[config.mk]
export PLATFORM = asap7
export DESIGN_NAME = adsr_poly_envelope
export DESIGN_NICKNAME = d
export VERILOG_FILES = /design/src/rtl/adsr_poly_envelope_pkg.sv /design/src/rtl/adsr_poly_envelope_voice.sv /design/src/rtl/adsr_poly_envelope.sv
export SDC_FILE = /design/constraint.sdc
export NUM_CORES = 1
export LEC_CHECK = 0
export BUFFER_PORTS_ARGS = -buffer_cell BUFx2_ASAP7_75t_R
export CAP_MARGIN = 20
export CORE_MARGIN = 1
export CORE_UTILIZATION = 45
export CORNER = TC
export DETAILED_ROUTE_END_ITERATION = 8
export MAX_ROUTING_LAYER = M5
export PLACE_DENSITY = 0.61
export SYNTH_ARGS = -nofsm -noshare
export SYNTH_HDL_FRONTEND = slang
export SYNTH_HIERARCHICAL = 1
export SYNTH_MINIMUM_KEEP_SIZE = 0
export SYNTH_SLANG_ARGS = --single-unit
[constraint.sdc]
# times in ps, capacitances in fF
create_clock -name clk -period 1300 [get_ports clk]
set_input_delay 65 -clock clk [delete_from_list [all_inputs] [get_ports clk]]
set_output_delay 65 -clock clk [all_outputs]
set_load 0.5 [all_outputs]
[src/rtl/adsr_poly_envelope_pkg.sv]
// adsr_poly_envelope_pkg: shared voice state encodings for the ADSR envelope block
package adsr_poly_envelope_pkg;
  localparam int ADSR_STATE_W = 3;
  typedef enum logic [ADSR_STATE_W-1:0] {
    S_IDLE    = 3'd0,
    S_ATTACK  = 3'd1,
    S_DECAY   = 3'd2,
    S_SUSTAIN = 3'd3,
    S_RELEASE = 3'd4
  } adsr_state_e;
endpackage

[src/rtl/adsr_poly_envelope_voice.sv]
// adsr_poly_envelope_voice: one ADSR voice with its FSM, level register, gate history and done flag
module adsr_poly_envelope_voice
  import adsr_poly_envelope_pkg::*;
#(
  parameter int ENV_WIDTH = 16
) (
  input  logic                 clk,
  input  logic                 reset,
  input  logic                 beat_i,
  input  logic                 gate_i,
  input  logic [ENV_WIDTH-1:0] a_step_i,
  input  logic [ENV_WIDTH-1:0] d_step_i,
  input  logic [ENV_WIDTH-1:0] s_level_i,
  input  logic [ENV_WIDTH-1:0] r_step_i,
  output logic [ENV_WIDTH-1:0] level_o,
  output logic                 active_o,
  output logic                 done_o
);
  adsr_state_e          state_q, state_d;
  logic [ENV_WIDTH-1:0] level_q, level_d;
  logic                 gate_q, done_q, done_d;
  logic                 rise, fall, a_top, d_bot, r_bot;
  logic [ENV_WIDTH:0]   lvl_x, max_x;
  assign rise  = gate_i & ~gate_q;
  assign fall  = ~gate_i & gate_q;
  assign lvl_x = {1'b0, level_q};
  assign max_x = {1'b0, {ENV_WIDTH{1'b1}}};
  // one extra bit keeps the threshold arithmetic free of wrap
  assign a_top = (a_step_i == '0) || (lvl_x >= max_x - {1'b0, a_step_i});
  assign d_bot = (d_step_i == '0) || (lvl_x <= {1'b0, s_level_i} + {1'b0, d_step_i});
  assign r_bot = (r_step_i == '0) || (lvl_x <= {1'b0, r_step_i});
  always_comb begin
    state_d = state_q;
    level_d = level_q;
    done_d  = 1'b0;
    case (state_q)
      S_IDLE: begin
        level_d = '0;
        state_d = rise ? S_ATTACK : S_IDLE;
      end
      S_ATTACK:
        if (fall) state_d = S_RELEASE;
        else if (beat_i) begin
          level_d = a_top ? '1 : level_q + a_step_i;
          state_d = a_top ? S_DECAY : S_ATTACK;
        end
      S_DECAY:
        if (fall) state_d = S_RELEASE;
        else if (beat_i) begin
          level_d = d_bot ? s_level_i : level_q - d_step_i;
          state_d = d_bot ? S_SUSTAIN : S_DECAY;
        end
      S_SUSTAIN: begin
        level_d = fall ? level_q : s_level_i;
        state_d = fall ? S_RELEASE : S_SUSTAIN;
      end
      S_RELEASE:
        if (rise) state_d = S_ATTACK;
        else if (beat_i) begin
          level_d = r_bot ? '0 : level_q - r_step_i;
          state_d = r_bot ? S_IDLE : S_RELEASE;
          done_d  = r_bot;
        end
      default: begin
        state_d = S_IDLE;
        level_d = '0;
      end
    endcase
  end
  always_ff @(posedge clk) begin
    if (reset) begin
      state_q <= S_IDLE;
      level_q <= '0;
      gate_q  <= 1'b0;
      done_q  <= 1'b0;
    end else begin
      state_q <= state_d;
      level_q <= level_d;
      gate_q  <= gate_i;
      done_q  <= done_d;
    end
  end
  assign level_o  = level_q;
  assign active_o = state_q != S_IDLE;
  assign done_o   = done_q;
endmodule

[src/rtl/adsr_poly_envelope.sv]
// adsr_poly_envelope: NUM_VOICES ADSR envelopes sharing one parameter set and beat strobe
module adsr_poly_envelope
  import adsr_poly_envelope_pkg::*;
#(
  parameter int NUM_VOICES  = 4,
  parameter int ENV_WIDTH   = 16,
  parameter int PARAM_WIDTH = 8
) (
  input  logic                            clk,
  input  logic                            reset,
  input  logic                            beat,
  input  logic [NUM_VOICES-1:0]           gate,
  input  logic [PARAM_WIDTH-1:0]          attack,
  input  logic [PARAM_WIDTH-1:0]          decay,
  input  logic [PARAM_WIDTH-1:0]          sustain,
  input  logic [PARAM_WIDTH-1:0]          released,
  output logic [NUM_VOICES*ENV_WIDTH-1:0] envelope_out,
  output logic [NUM_VOICES-1:0]           voice_active,
  output logic [NUM_VOICES-1:0]           voice_done
);
  localparam int SH = ENV_WIDTH - PARAM_WIDTH;
  logic [ENV_WIDTH-1:0] a_step, d_step, s_level, r_step;
  assign a_step  = ENV_WIDTH'(attack) << SH;
  assign d_step  = ENV_WIDTH'(decay) << SH;
  assign s_level = ENV_WIDTH'(sustain) << SH;
  assign r_step  = ENV_WIDTH'(released) << SH;
  for (genvar v = 0; v < NUM_VOICES; v++) begin : g_voice
    adsr_poly_envelope_voice #(.ENV_WIDTH(ENV_WIDTH)) u_voice (
      .clk      (clk),
      .reset    (reset),
      .beat_i   (beat),
      .gate_i   (gate[v]),
      .a_step_i (a_step),
      .d_step_i (d_step),
      .s_level_i(s_level),
      .r_step_i (r_step),
      .level_o  (envelope_out[v*ENV_WIDTH +: ENV_WIDTH]),
      .active_o (voice_active[v]),
      .done_o   (voice_done[v])
    );
  end
endmodule
Word-level counts from Yosys, hierarchy flattened:

Cells that the tools add are included.

* add/sub/neg operators: 14
* magnitude comparators: 12
* equal/unequal tests: 56
* mux-type cells: 92
* bitwise operators: 21
* reductions and logical operators: 35

Operators with widths (number)
* 2-to-1 mux 16 bit: 40
* one-hot mux 16 bit (4 select lines): 4
* subtractor 16 bit: 8
* 2-to-1 mux 3 bit: 32
* >= comparator 16 x 17 -> 1 bit: 4
* less-or-equal comparator 16 x 17 -> 1 bit: 4
* adder 16 bit: 4
* less-or-equal comparator 16 bit: 4
* one-hot mux 3 bit (5 select lines): 4
* inequality test 2 bit, second input constant: 28
* logical NOT 16 bit: 3
* inequality test 3 x 2 -> 1 bit, second input constant: 12
* AND reduction 7 bit: 4
* equality test 3 x 2 -> 1 bit, second input constant: 8
* adder 16 x 16 -> 17 bit: 1
* subtractor 16 x 16 -> 17 bit, first input constant: 1
* OR reduction 4 bit: 4
* inverter 1 bit: 13
* equality test 3 x 1 -> 1 bit, second input constant: 4
* equality test 3 bit, second input constant: 4
* logical NOT 3 bit: 4
* logical OR 1 bit: 12
* AND reduction 3 bit: 4
* nonzero test 3 bit: 4
* other kinds (3): 20

* register bits: 84
* input port bits: 39
* output and inout port bits: 72
* word-level logic and storage cells: 246

Longest topological paths before layout:

Gate-level depths: netlist (run 1).

* depth after elaboration: 7
* mapped depth: 20
* gate-level depth less buffers: 17

Modules after synthesis:

Netlist (run 1), hierarchy kept.

By module, submodules not included
* adsr_poly_envelope_voice at g_voice[1].u_voice ...: times used 2, cells an instance 720, area an instance 86.095 um^2, seq. area each 6.124 um^2
* adsr_poly_envelope_voice at g_voice[0].u_voice: times used 1, cells an instance 778, area an instance 90.848 um^2, seq. area each 6.124 um^2
* adsr_poly_envelope_voice at g_voice[3].u_voice: times used 1, cells an instance 762, area an instance 89.273 um^2, seq. area each 6.124 um^2
* adsr_poly_envelope: times used 1, cells an instance 1, area an instance 0.044 um^2, seq. area each 0.000 um^2

Worst setup path after synthesis (run 1):

Ideal clock, no wire load.

* path kind: in2reg
* start point: input decay[4]
* end point: register g_voice[3].u_voice.level_q[10]
* setup time: 17.4 ps
* data arrival time: 480.0 ps
* data required time: 1282.6 ps
* setup slack: 802.6 ps
* stages: 15
* buffers on the path: 3
* cell sequence: BUFx2 > XOR2x2 > AND2x2 > AND3x1 > OA21x2 > AO221x1 > XOR2x2 > XNOR2x1 > OA211x2 > OR5x1 > BUFx3 > NAND2x2 > BUFx6f > AO21x1 > OA21x2

* word-level cells in the longest chain between the ends: 7
* elaborated cells on any way between the ends: 8
* those cells by class: add/sub (1); order compare (1); mux (4); reduce/logical (2)

RTL lines
* start: declaration: line adsr_poly_envelope.sv:14 `input logic [PARAM_WIDTH-1:0] decay,`
* adder 16 x 16 -> 17 bit: line adsr_poly_envelope_voice.sv:30 `assign d_bot = (d_step_i == '0) || (lvl_x <= {1'b0, s_level_i} + {1'b0, d_step_i});`
* less-or-equal comparator 16 x 17 -> 1 bit: line adsr_poly_envelope_voice.sv:30
* logical OR 1 bit *: line adsr_poly_envelope_voice.sv:30
* 2-to-1 mux 16 bit *: line adsr_poly_envelope_voice.sv:50 `level_d = d_bot ? s_level_i : level_q - d_step_i;`
* 2-to-1 mux 16 bit *: line adsr_poly_envelope_voice.sv:49 `else if (beat_i) begin`
* 2-to-1 mux 16 bit *: line adsr_poly_envelope_voice.sv:48 `if (fall) state_d = S_RELEASE;`
* one-hot mux 16 bit (4 select lines) *: line adsr_poly_envelope_voice.sv:36 `case (state_q)`
* end signal: assignment: line adsr_poly_envelope_voice.sv:78 `level_q <= level_d;`
* end: declaration: line adsr_poly_envelope_voice.sv:20 `logic [ENV_WIDTH-1:0] level_q, level_d;`

Mark *: on every way between the ends. The rest lies on a longest branch, timed or not. The select of a mux whose other input is x is not followed.
A chain may end at the register's enable or synchronous reset.

Final worst setup path (run 1):

* start point: input sustain[0]
* end point: register g_voice[3].u_voice.level_q[11]

* word-level cells in the longest chain between the ends: 7

RTL lines
* start: declaration: line adsr_poly_envelope.sv:15 `input logic [PARAM_WIDTH-1:0] sustain,`
* adder 16 x 16 -> 17 bit: line adsr_poly_envelope_voice.sv:30
* less-or-equal comparator 16 x 17 -> 1 bit: line adsr_poly_envelope_voice.sv:30
* logical OR 1 bit: line adsr_poly_envelope_voice.sv:30
* 2-to-1 mux 16 bit: line adsr_poly_envelope_voice.sv:50
* 2-to-1 mux 16 bit: line adsr_poly_envelope_voice.sv:49
* 2-to-1 mux 16 bit: line adsr_poly_envelope_voice.sv:48
* one-hot mux 16 bit (4 select lines): line adsr_poly_envelope_voice.sv:36

No other way between the ends. The select of a mux whose other input is x is not followed.

==> key figures, run 1 <==
Logic synthesis
  – FFs w/ async S/R, synth: 0
  – Synth Instances: 2,981
  – Syn Area/Cell: 0.118 um^2
  – Synth Warn #: 36
  – Netlist cell types: 60
  – Cell area after synthesis: 352 um^2
  – Sequential area share after synthesis: 0.0695
  – Post-synth top flop: DFFHQNx1
  – Flops & latches, synth: 84

Finish
  – Layout overhead on the synthesized area: 6.87%
  – Final std cells w/o fill: 3,708
  – Share of cells above drive strength 1: 0.417
  – Nets@finish: 3,521
  – Most common cell after layout, fill and taps aside: TIELOx1
  – Leading cell types in the layout, fill and taps excluded: TIELOx1, XNOR2x2, INVx1, AND2x2, XOR2x2
  – # diodes: 0
  – Final core occ: 0.485

Global route
  – Global-route wire length before repair: 13.8 mm
  – Largest net degree at the start of global routing: 62
  – Gr ovfl total: 0
  – All-layer global routing usage: 0.155
  – Vias in the first global route: 26,100

Clock tree
  – CTS root buf: BUFx8
  – Clk sinks: 84
  – CTS resizes: 0
  – CTS H-Tree Depth: 3
  – Clock transition at the registers of the reported paths: 19 ps
  – CTS tree: done
  – CTS Buf Count: 9
  – Bufs on Longest Clock Path: 2
  – Clock latency on the worst-skew pair: 60 ps
  – Hold buffers post-CTS: 0
  – Setup Buffers After CTS: 0

Detailed routing
  – Wl on M2: 3.59 mm
  – Initial DRT Pass Iterations: 4
  – Starting DRT DRC Count: 631
  – DRC violations left: 0
  – Vias: 29,200
  – Vias per inst: 7.86
  – Wirelength per Cell: 2.46 um
  – Top Metal Used: M5
  – M4 routed WL: 748 um
  – Routed wl M3: 4.64 mm
  – Detailed Route WL: 9.11 mm
  – ANT nets after route: 0

Power
  – LEAKAGE: 0.312 uW
  – Max rail drop VDD: 844 uV
  – Total Power: 1250 uW
  – Pwr per Cell Area: 3310 nW/um^2

Place
  – Gpl congestion: 0.661
  – Final HPWL DP: 6.80 mm
  – Port buffer count: 110
  – Pre-CTS WS: 633 ps
  – DP Cell Count: 3,693

Run
  – Max cap viols: 0

Floorplanning
  – Die height: 30.0 um
  – Top Ports: 111
  – Die area: 899 um^2
  – Placeable core area: 776 um^2
  – Initial Utilization: 0.454
  – Rows: 103
  – Horiz. Die Dim: 30.0 um

Timing
  – Relative max-transition margin: 0.214
  – PnR worst setup slack: 701 ps
  – Final setup fails: 0
  – Tmin final: 599 ps
  – FMAX: 1670 MHz
  – RSZ-0062 raised after global routing: false
  – Slew Viols, Final: 0
  – Worst-margin pin slew: 251 ps
  – Final Skew: 2.95 ps
  – Final hold vios: 0
  – Period utilization: 0.461
  – Total negative slack: 0 ps

Worst setup path
  – Worst setup SP type: input pin
  – Peak fanout along the critical path: 30
  – Type of the worst setup path: in2reg
  – Endpoint class of the critical path: flip-flop
  – Critical Path RT: 1347 ps
  – Worst EP arrival: 646 ps

Hold path
  – Worst Hold Class: in2reg

Run status
  – Outcome: finished, final reports clean
[per-stage QoR]
| step | instance area, um^2 | hold WS, ps |
|---|---|---|
| floorplan | 376 | 67.1 |
| global placement | 374 | 80.1 |
| detailed placement | 374 | 80.5 |
| CTS | 377 | 23.9 |
| global route | 377 | 26.3 |
| finish | 377 | 30.9 |
[worst max-delay path: stages]
cell	delay [ps]
BUFx2	70
AND3x1	45
AO221x1	23
OA211x2	28
AO211x2	32
AO21x1	27
XNOR2x2	41
NAND2x1	17
AND4x1	35
AOI211x1	90
NAND2x2	90
OA211x2	47
OA211x2	26
[final timing paths]
kind | start | endpoint | slack (ps) | cells past startpoint
min reg2reg | g_voice[2].u_voice/state_q[0]$_SDFFE_PP0P_ | g_voice[2].u_voice/state_q[0]$_SDFFE_PP0P_ | 82 | 1
max | sustain[0] | g_voice[3].u_voice/level_o[11]$_SDFFE_PP0P_ | 701 | 13
min | gate[0] | g_voice[0].u_voice/gate_q$_SDFF_PP0_ | 31 | 2
max reg2reg | g_voice[3].u_voice/level_o[12]$_SDFFE_PP0P_ | g_voice[3].u_voice/level_o[6]$_SDFFE_PP0P_ | 714 | 10
[flip-flops by register name, indices dropped and copies added, names as in the netlist]
register / cells
g_voice.u_voice/done_o: 4
g_voice.u_voice/gate_q: 4
g_voice.u_voice/level_o: 64
g_voice.u_voice/state_q: 12
[cell families after synthesis]
group                    share of synthesized area
AO/OA/AOI/OAI                                0.314
XOR/XNOR                                     0.210
adder cells (fa/ha/maj)                     0.0786
buffers and inverters                       0.0774
flip-flops                                  0.0695
other                                     0.000124
AND/OR/NAND/NOR                              0.251
[synthesized netlist by cell type (86+ instances only)]
library cell | n | area (um^2)
BUFx2 | 146 | 10.6
XOR2x2 | 183 | 29.3
NAND2x1 | 107 | 9.36
AND3x1 | 126 | 11.0
OR2x2 | 114 | 9.97
OA21x2 | 166 | 16.9
INVx1 | 208 | 9.10
AND2x2 | 187 | 16.4
AO21x1 | 175 | 15.3
OA211x2 | 87 | 10.1
MAJx2 | 135 | 17.7
XNOR2x2 | 259 | 41.5
AO221x1 | 88 | 12.8
AOI21x1 | 86 | 10.0
OR3x1 | 97 | 8.49
[layout make-up]
class,instances,area (um^2)
Clock inverter,1,0.0729
Fill cell,4257,400
Sequential cell,84,24.5
Timing Repair Buffer,116,8.62
Multi-Input combinational cell,2477,301
Tie cell,548,24.0
Clock buffer,14,2.11
Tap cell,258,7.52
Inverter,210,9.21
[where the power goes]
group / internal [uW] / leakage, uW / total [uW] / switching [uW]
sequential: 119 / 0.0188 / 211 / 92.3
combinational: 539 / 0.291 / 973 / 434
clock: 30.8 / 0.00287 / 62.0 / 31.3
total: 689 / 0.312 / 1250 / 558
[routing by layer]
metal / global-route usage / up-vias
M1: - / 11300
M2: 0.278 / 16300
M3: 0.257 / 1464
M4: 0.0187 / 109
M5: 0.0181 / 0
M6: - / 0
M7: - / -
(Power assumes the default switching activity.)
==> run 2, diff against run 1 <==
- PLACE_DENSITY: 0.61 -> 0.64
- clock period: 1300 -> 500 ps (I/O delays scaled with it)
==> run 2 against run 1 <==
Net effect: cell count grew 4.4%; first-iteration DRC count grew 10%; register-to-register slack lost 680 ps; routed wire length grew 2.9%; core utilization grew 2.1 points; worst setup slack lost 660 ps; clock skew grew 1.2 ps; total power grew to 2.7 times the previous value; non-clock buffer count grew 165; final area grew 4.3%; flip-flop and latch count is the same; critical endpoint is now g_voice[3].u_voice/level_o[7]$_SDFFE_PP0P_; largest cell class unchanged.
==> key figures, run 2 (synthesis gave the netlist of run 1 again) <==
Detailed routing
  – Detailed Route WL: 9.37 mm
  – Initial DRT Pass Iterations: 4
  – Starting DRT DRC Count: 695
  – DRC violations left: 0
  – Vias per inst: 7.69
  – Vias: 29,800
  – ANT nets after route: 0
  – Wirelength per Cell: 2.42 um

Timing
  – Tmin final: 463 ps
  – Final hold vios: 0
  – Final Skew: 4.14 ps
  – Total negative slack: 0 ps
  – Period utilization: 0.927
  – Worst-margin pin slew: 150 ps
  – Final setup fails: 0
  – RSZ-0062 raised after global routing: false
  – Slew Viols, Final: 0
  – FMAX: 2160 MHz
  – Relative max-transition margin: 0.531

Power
  – Pwr per Cell Area: 8600 nW/um^2
  – Power share of the combinational group: 0.824
  – Sw Ratio: 0.437
  – LEAKAGE: 0.339 uW
  – Clock Power Share: 0.057
  – NetSw: 1480 uW
  – Sequential group share of total power: 0.119
  – Internal: 1900 uW
  – Max rail drop VDD: 2720 uV

Global route
  – All-layer global routing usage: 0.159
  – Global-route wire length before repair: 13.9 mm
  – Most Crowded Layer GR: M2
  – Largest net degree at the start of global routing: 37
  – Vias in the first global route: 25,600
  – GRT M3 Usage: 0.249
  – M2 global-route usage: 0.305
  – Gr ovfl total: 0
  – GR Util M4: 0.0183

Worst setup path
  – R2R Setup Slk: 37 ps
  – Type of the worst setup path: reg2reg
  – Endpoint class of the critical path: flip-flop
  – Critical Path RT: 550 ps
  – Worst EP arrival: 514 ps
  – Worst reg2reg path depth: 11
  – FF-to-FF End: g_voice[3].u_voice/level_o[7]$_SDFFE_PP0P_
  – Beginning of the worst register-to-register path: g_voice[3].u_voice/level_o[2]$_SDFFE_PP0P_
  – Worst setup SP type: flip-flop
  – Peak fanout along the critical path: 15

Place
  – Gpl congestion: 0.685
  – Port buffer count: 110
  – Placed Instance Area: 390 um^2
  – Final HPWL DP: 7.42 mm

Finish
  – Share of cells above drive strength 1: 0.443
  – Number of flip-flops in the largest register: 64
  – Nets@finish: 3,686
  – Leading cell types in the layout, fill and taps excluded: TIELOx1, XNOR2x2, INVx1, AND2x2, XOR2x2
  – Final Cell Area: 393 um^2
  – # diodes: 0
  – Final core occ: 0.506
  – Most common cell after layout, fill and taps aside: TIELOx1
  – Layout overhead on the synthesized area: 11.5%

Clock tree
  – CTS H-Tree Depth: 3
  – Clock transition at the registers of the reported paths: 22 ps
  – Clock latency on the worst-skew pair: 62 ps
  – Bufs on Longest Clock Path: 2
  – CTS Buf Count: 9
  – CTS tree: done
  – Clk sinks: 84
  – CTS root buf: BUFx8
  – Setup Buffers After CTS: 0

Floorplanning
  – Initial Utilization: 0.454
  – Placeable core area: 776 um^2
  – Horiz. Die Dim: 30.0 um
  – Die height: 30.0 um
  – Top Ports: 111
  – Rows: 103
  – Die area: 899 um^2

Hold path
  – WHS Path Cells: 3
  – HP Start: gate[0]
  – Hold EP: g_voice[0].u_voice/gate_q$_SDFF_PP0_
  – Worst Hold Class: in2reg

Run status
  – Outcome: finished, final reports clean

Run
  – Max cap viols: 0
[run 2: cell count changes in the layout (fill, tap and decap cells not counted), sizes merged]
cell  change
BUF     +164
INV       +1
[run 2: power by group through the flow]
stage	Clock (uW)	Sequential, uW	Combinational [uW]
after global placement	0	409	2740
final	192	401	2790
after detailed placement	0	408	2740
after CTS	193	400	2750
after global routing	199	407	2900
after floorplan	0	365	2450
[run 2: critical path, cell delays in order, from the launching register on]
cell and delay, ps:
DFFHQNx1 84, XNOR2x2 41, AND2x2 21, AND5x1 44, AO21x1 21, AO211x2 25, AO221x1 36, AND3x1 37
OR2x2 51, AO211x2 38, OA211x2 26, OA21x2 22
[run 2: timing repair]
item                      4_1_cts  5_1_grt
hold buffers                    4        0
gates resized for setup         0        0
hold endpoints to repair        4        0
[run 2: worst max path at each step]
stage,start,end,slack [ps],cells past startpoint
2_1_floorplan,g_voice[0].u_voice/level_o[3]$_SDFFE_PP0P_,g_voice[0].u_voice/level_o[5]$_SDFFE_PP0P_,22,12
3_3_place_gp,sustain[0],g_voice[3].u_voice/level_o[8]$_SDFFE_PP0P_,9,14
3_5_place_dp,sustain[0],g_voice[0].u_voice/state_q[0]$_SDFFE_PP0P_,6,13
4_1_cts,g_voice[3].u_voice/level_o[2]$_SDFFE_PP0P_,g_voice[3].u_voice/level_o[7]$_SDFFE_PP0P_,41,11
5_1_grt,g_voice[3].u_voice/level_o[2]$_SDFFE_PP0P_,g_voice[3].u_voice/level_o[7]$_SDFFE_PP0P_,24,11
6_report,g_voice[3].u_voice/level_o[2]$_SDFFE_PP0P_,g_voice[3].u_voice/level_o[7]$_SDFFE_PP0P_,37,11
[run 2: area by class of cell]
| class | instances | area (um^2) |
|---|---|---|
| clock buffers | 13 | 2.60 |
| clock inverters | 2 | 0.146 |
| fillers | 4470 | 384 |
| inverters | 210 | 9.21 |
| multi-input cells | 2477 | 301 |
| flip-flops and latches | 84 | 24.5 |
| well taps | 258 | 7.52 |
| tie cells | 548 | 24.0 |
| repair buffers | 281 | 24.3 |
[run 2: per-layer routing]
layer	up-vias	wire [um]
M4	84	979
M2	16500	3740
M7	-	0
M3	1667	4520
M1	11600	-
M5	0	131
M6	0	0
[run 2: metrics by stage]
step                      setup WS [ps]  instances  power, uW  hold slack, ps
after global routing               24.3       3873       3500            6.87
after global placement             8.53       3854       3150            56.5
final                              36.6       3873       3380            8.34
after detailed placement           5.74       3854       3150            57.0
after CTS                          40.9       3873       3340            4.33
after floorplan                    22.1       3528       2810            27.1
==> run 3, diff against run 2 <==
- ABC_AREA: default -> 1
==> run 3 against run 2 <==
Net effect: maximum frequency fell by 3.4%; via count rose by 6.9%; non-clock buffer count fell by 47; critical endpoint is now g_voice[3].u_voice/level_o[8]$_SDFFE_PP0P_; largest power group unchanged; sequential share of layout area fell by 0.50 points; area after synthesis rose by 13%; highest routed layer unchanged; combinational power rose by 7.2%.
==> key figures, run 3 <==
Worst setup path
  – CP Cell Sequence: XOR2x2, NAND2x1, INVx1, AOI21x1, FAx1, AO221x1, AO21x1, AO221x1, NAND2x1, NOR2x1, INVx1, OA211x2, AOI21x1
  – Critical path buffers and inverters: 2
  – Critical-path cell with the highest stage delay: DFFHQNx1
  – Type of the worst setup path: reg2reg
  – Endpoint class of the critical path: flip-flop
  – Slowest stage delay, CP: 71 ps
  – Family with the most delay on the worst path: compound AO/OA/AOI/OAI gates
  – Peak fanout along the critical path: 7
  – Worst EP arrival: 537 ps
  – Critical Path RT: 557 ps
  – Worst setup SP type: flip-flop

Logic synthesis
  – Sequential area share after synthesis: 0.0615
  – Synth Warn #: 36
  – Netlist cell types: 48
  – Flops & latches, synth: 84
  – Synth top cells by count: INVx1, NOR2x1, NAND2x1
  – FFs w/ async S/R, synth: 0
  – Synth Instances: 3,855
  – Synth top area cells: AOI21x1, NOR2x1, NAND2x1
  – Cell taking the most area after synthesis: AOI21x1
  – Post-synth top flop: DFFHQNx1
  – Post-synth top area share: 0.121
  – Most common cell in the netlist: INVx1
  – Syn Area/Cell: 0.103 um^2
  – Cell area after synthesis: 399 um^2

Floorplanning
  – Initial Utilization: 0.456
  – Top Ports: 111
  – Rows: 109
  – Placeable core area: 874 um^2
  – Die area: 1010 um^2
  – Die height: 31.8 um
  – Horiz. Die Dim: 31.8 um

Power
  – Sw Ratio: 0.519
  – Max rail drop VDD: 2360 uV
  – Total Power: 3580 uW
  – Power share of the combinational group: 0.836
  – Pwr per Cell Area: 8390 nW/um^2
  – Internal: 1720 uW
  – NetSw: 1860 uW
  – LEAKAGE: 0.347 uW
  – Sequential group share of total power: 0.114
  – Clock Power Share: 0.050

Finish
  – Leading cell types in the layout, fill and taps excluded: INVx1, NOR2x1, NAND2x1, AOI21x1, TIELOx1
  – Nets@finish: 4,323
  – # diodes: 0
  – Layout overhead on the synthesized area: 7.20%
  – Share of cells above drive strength 1: 0.229
  – Most common cell after layout, fill and taps aside: INVx1
  – Number of flip-flops in the largest register: 64
  – Final Cell Area: 427 um^2
  – Final core occ: 0.489

Timing
  – Relative max-transition margin: 0.228
  – Worst-margin pin slew: 247 ps
  – Final hold vios: 0
  – Period utilization: 0.960
  – FMAX: 2080 MHz
  – Final setup fails: 0
  – Tmin final: 480 ps
  – Slew Viols, Final: 0
  – Total negative slack: 0 ps
  – Final hold slack: 8.98 ps
  – RSZ-0062 raised after global routing: false
  – Final Skew: 5.46 ps

Detailed routing
  – Wirelength per Cell: 2.19 um
  – DRC violations left: 0
  – Detailed Route WL: 9.91 mm
  – Initial DRT Pass Iterations: 6
  – Vias: 31,800
  – Vias per inst: 7.04
  – Routed wl M3: 4.86 mm
  – Top Metal Used: M5
  – Wl on M2: 4.08 mm
  – Starting DRT DRC Count: 333
  – ANT nets after route: 0
  – M4 routed WL: 865 um

Clock tree
  – Bufs on Longest Clock Path: 2
  – CTS root buf: BUFx8
  – Clk sinks: 84
  – Clock transition at the registers of the reported paths: 22 ps
  – CTS Buf Count: 9
  – CTS tree: done
  – Clock latency on the worst-skew pair: 61 ps
  – CTS H-Tree Depth: 3
  – Setup Buffers After CTS: 0
  – CTS resizes: 0

Place
  – Port buffer count: 110
  – Final HPWL DP: 8.41 mm
  – Placed Instance Area: 424 um^2
  – Gpl congestion: 0.693

Global route
  – Global-route wire length before repair: 15.1 mm
  – Gr ovfl total: 0
  – Largest net degree at the start of global routing: 44
  – All-layer global routing usage: 0.153
  – Vias in the first global route: 28,300

Hold path
  – Worst Hold Class: in2reg

Run status
  – Outcome: finished, final reports clean

Run
  – Max cap viols: 0
## run 3: cell types whose count changed in the layout (fill, tap and decap cells not counted), sizes merged, moves of 236 or more
cell   delta
NOR2    +411
AOI21   +329
OAI21   +247
NAND2   +350
INV     +415
TIELO   -236
## run 3: logic make-up after synthesis
logic type,after synthesis,synth area share
simple gates,1390,0.331
buf+inv,786,0.106
compound gates,1182,0.334
fa+ha+maj,59,0.0260
xor+xnor,353,0.142
other cells,1,0.000110
flops,84,0.0615
## run 3: cell type report
cell class | count | area, um^2
well taps | 273 | 7.96
flip-flops and latches | 84 | 24.5
multi-input cells | 2984 | 332
inverters | 623 | 27.6
tie cells | 312 | 13.6
fillers | 5093 | 447
clock inverters | 4 | 0.365
clock buffers | 12 | 2.16
repair buffers | 234 | 19.3
## run 3: per-stage QoR
| step | cells | setup slack (ps) |
|---|---|---|
| 3_5_place_dp | 4506 | 17.4 |
| 4_1_cts | 4526 | 21.4 |
| 2_1_floorplan | 4166 | 51.7 |
| 6_report | 4526 | 20.0 |
| 5_1_grt | 4526 | 4.38 |
| 3_3_place_gp | 4506 | 24.5 |
## run 3: worst paths after layout
path,start,endpoint,depth (start not counted),slack (ps)
worst max-delay path,g_voice[3].u_voice/level_o[2]$_SDFFE_PP0P_,g_voice[3].u_voice/level_o[8]$_SDFFE_PP0P_,13,20
worst min-delay path,gate[1],g_voice[1].u_voice/gate_q$_SDFF_PP0_,4,9
worst max register to register,g_voice[3].u_voice/level_o[2]$_SDFFE_PP0P_,g_voice[3].u_voice/level_o[8]$_SDFFE_PP0P_,13,20
worst min register to register,g_voice[3].u_voice/state_q[1]$_SDFFE_PP0P_,g_voice[3].u_voice/state_q[1]$_SDFFE_PP0P_,1,73
## run 3: tightest hold or removal path, delay by kind of cell
kind / cells / cell delay (ps)
buffers and inverters: 3 / 48
AND/OR/NAND/NOR: 1 / 11
## run 3: repair_timing
action	in CTS	in global routing
hold buffers	4	0
setup endpoints to repair	0	0
hold endpoints to repair	4	0
## run 3: routing by layer
layer  up-vias  GRT usage
M1       12900          -
M2       17400      0.292
M3        1466      0.244
M4          98     0.0213
M5           0    0.00986
M6           0          -
M7           -          -
## run 3: power groups by stage
stage	combinational, uW	sequential [uW]	clock (uW)
2_1_floorplan	2680	363	0
3_3_place_gp	2950	419	0
3_5_place_dp	2960	419	0
4_1_cts	2970	411	181
5_1_grt	3140	416	187
6_report	2990	410	179
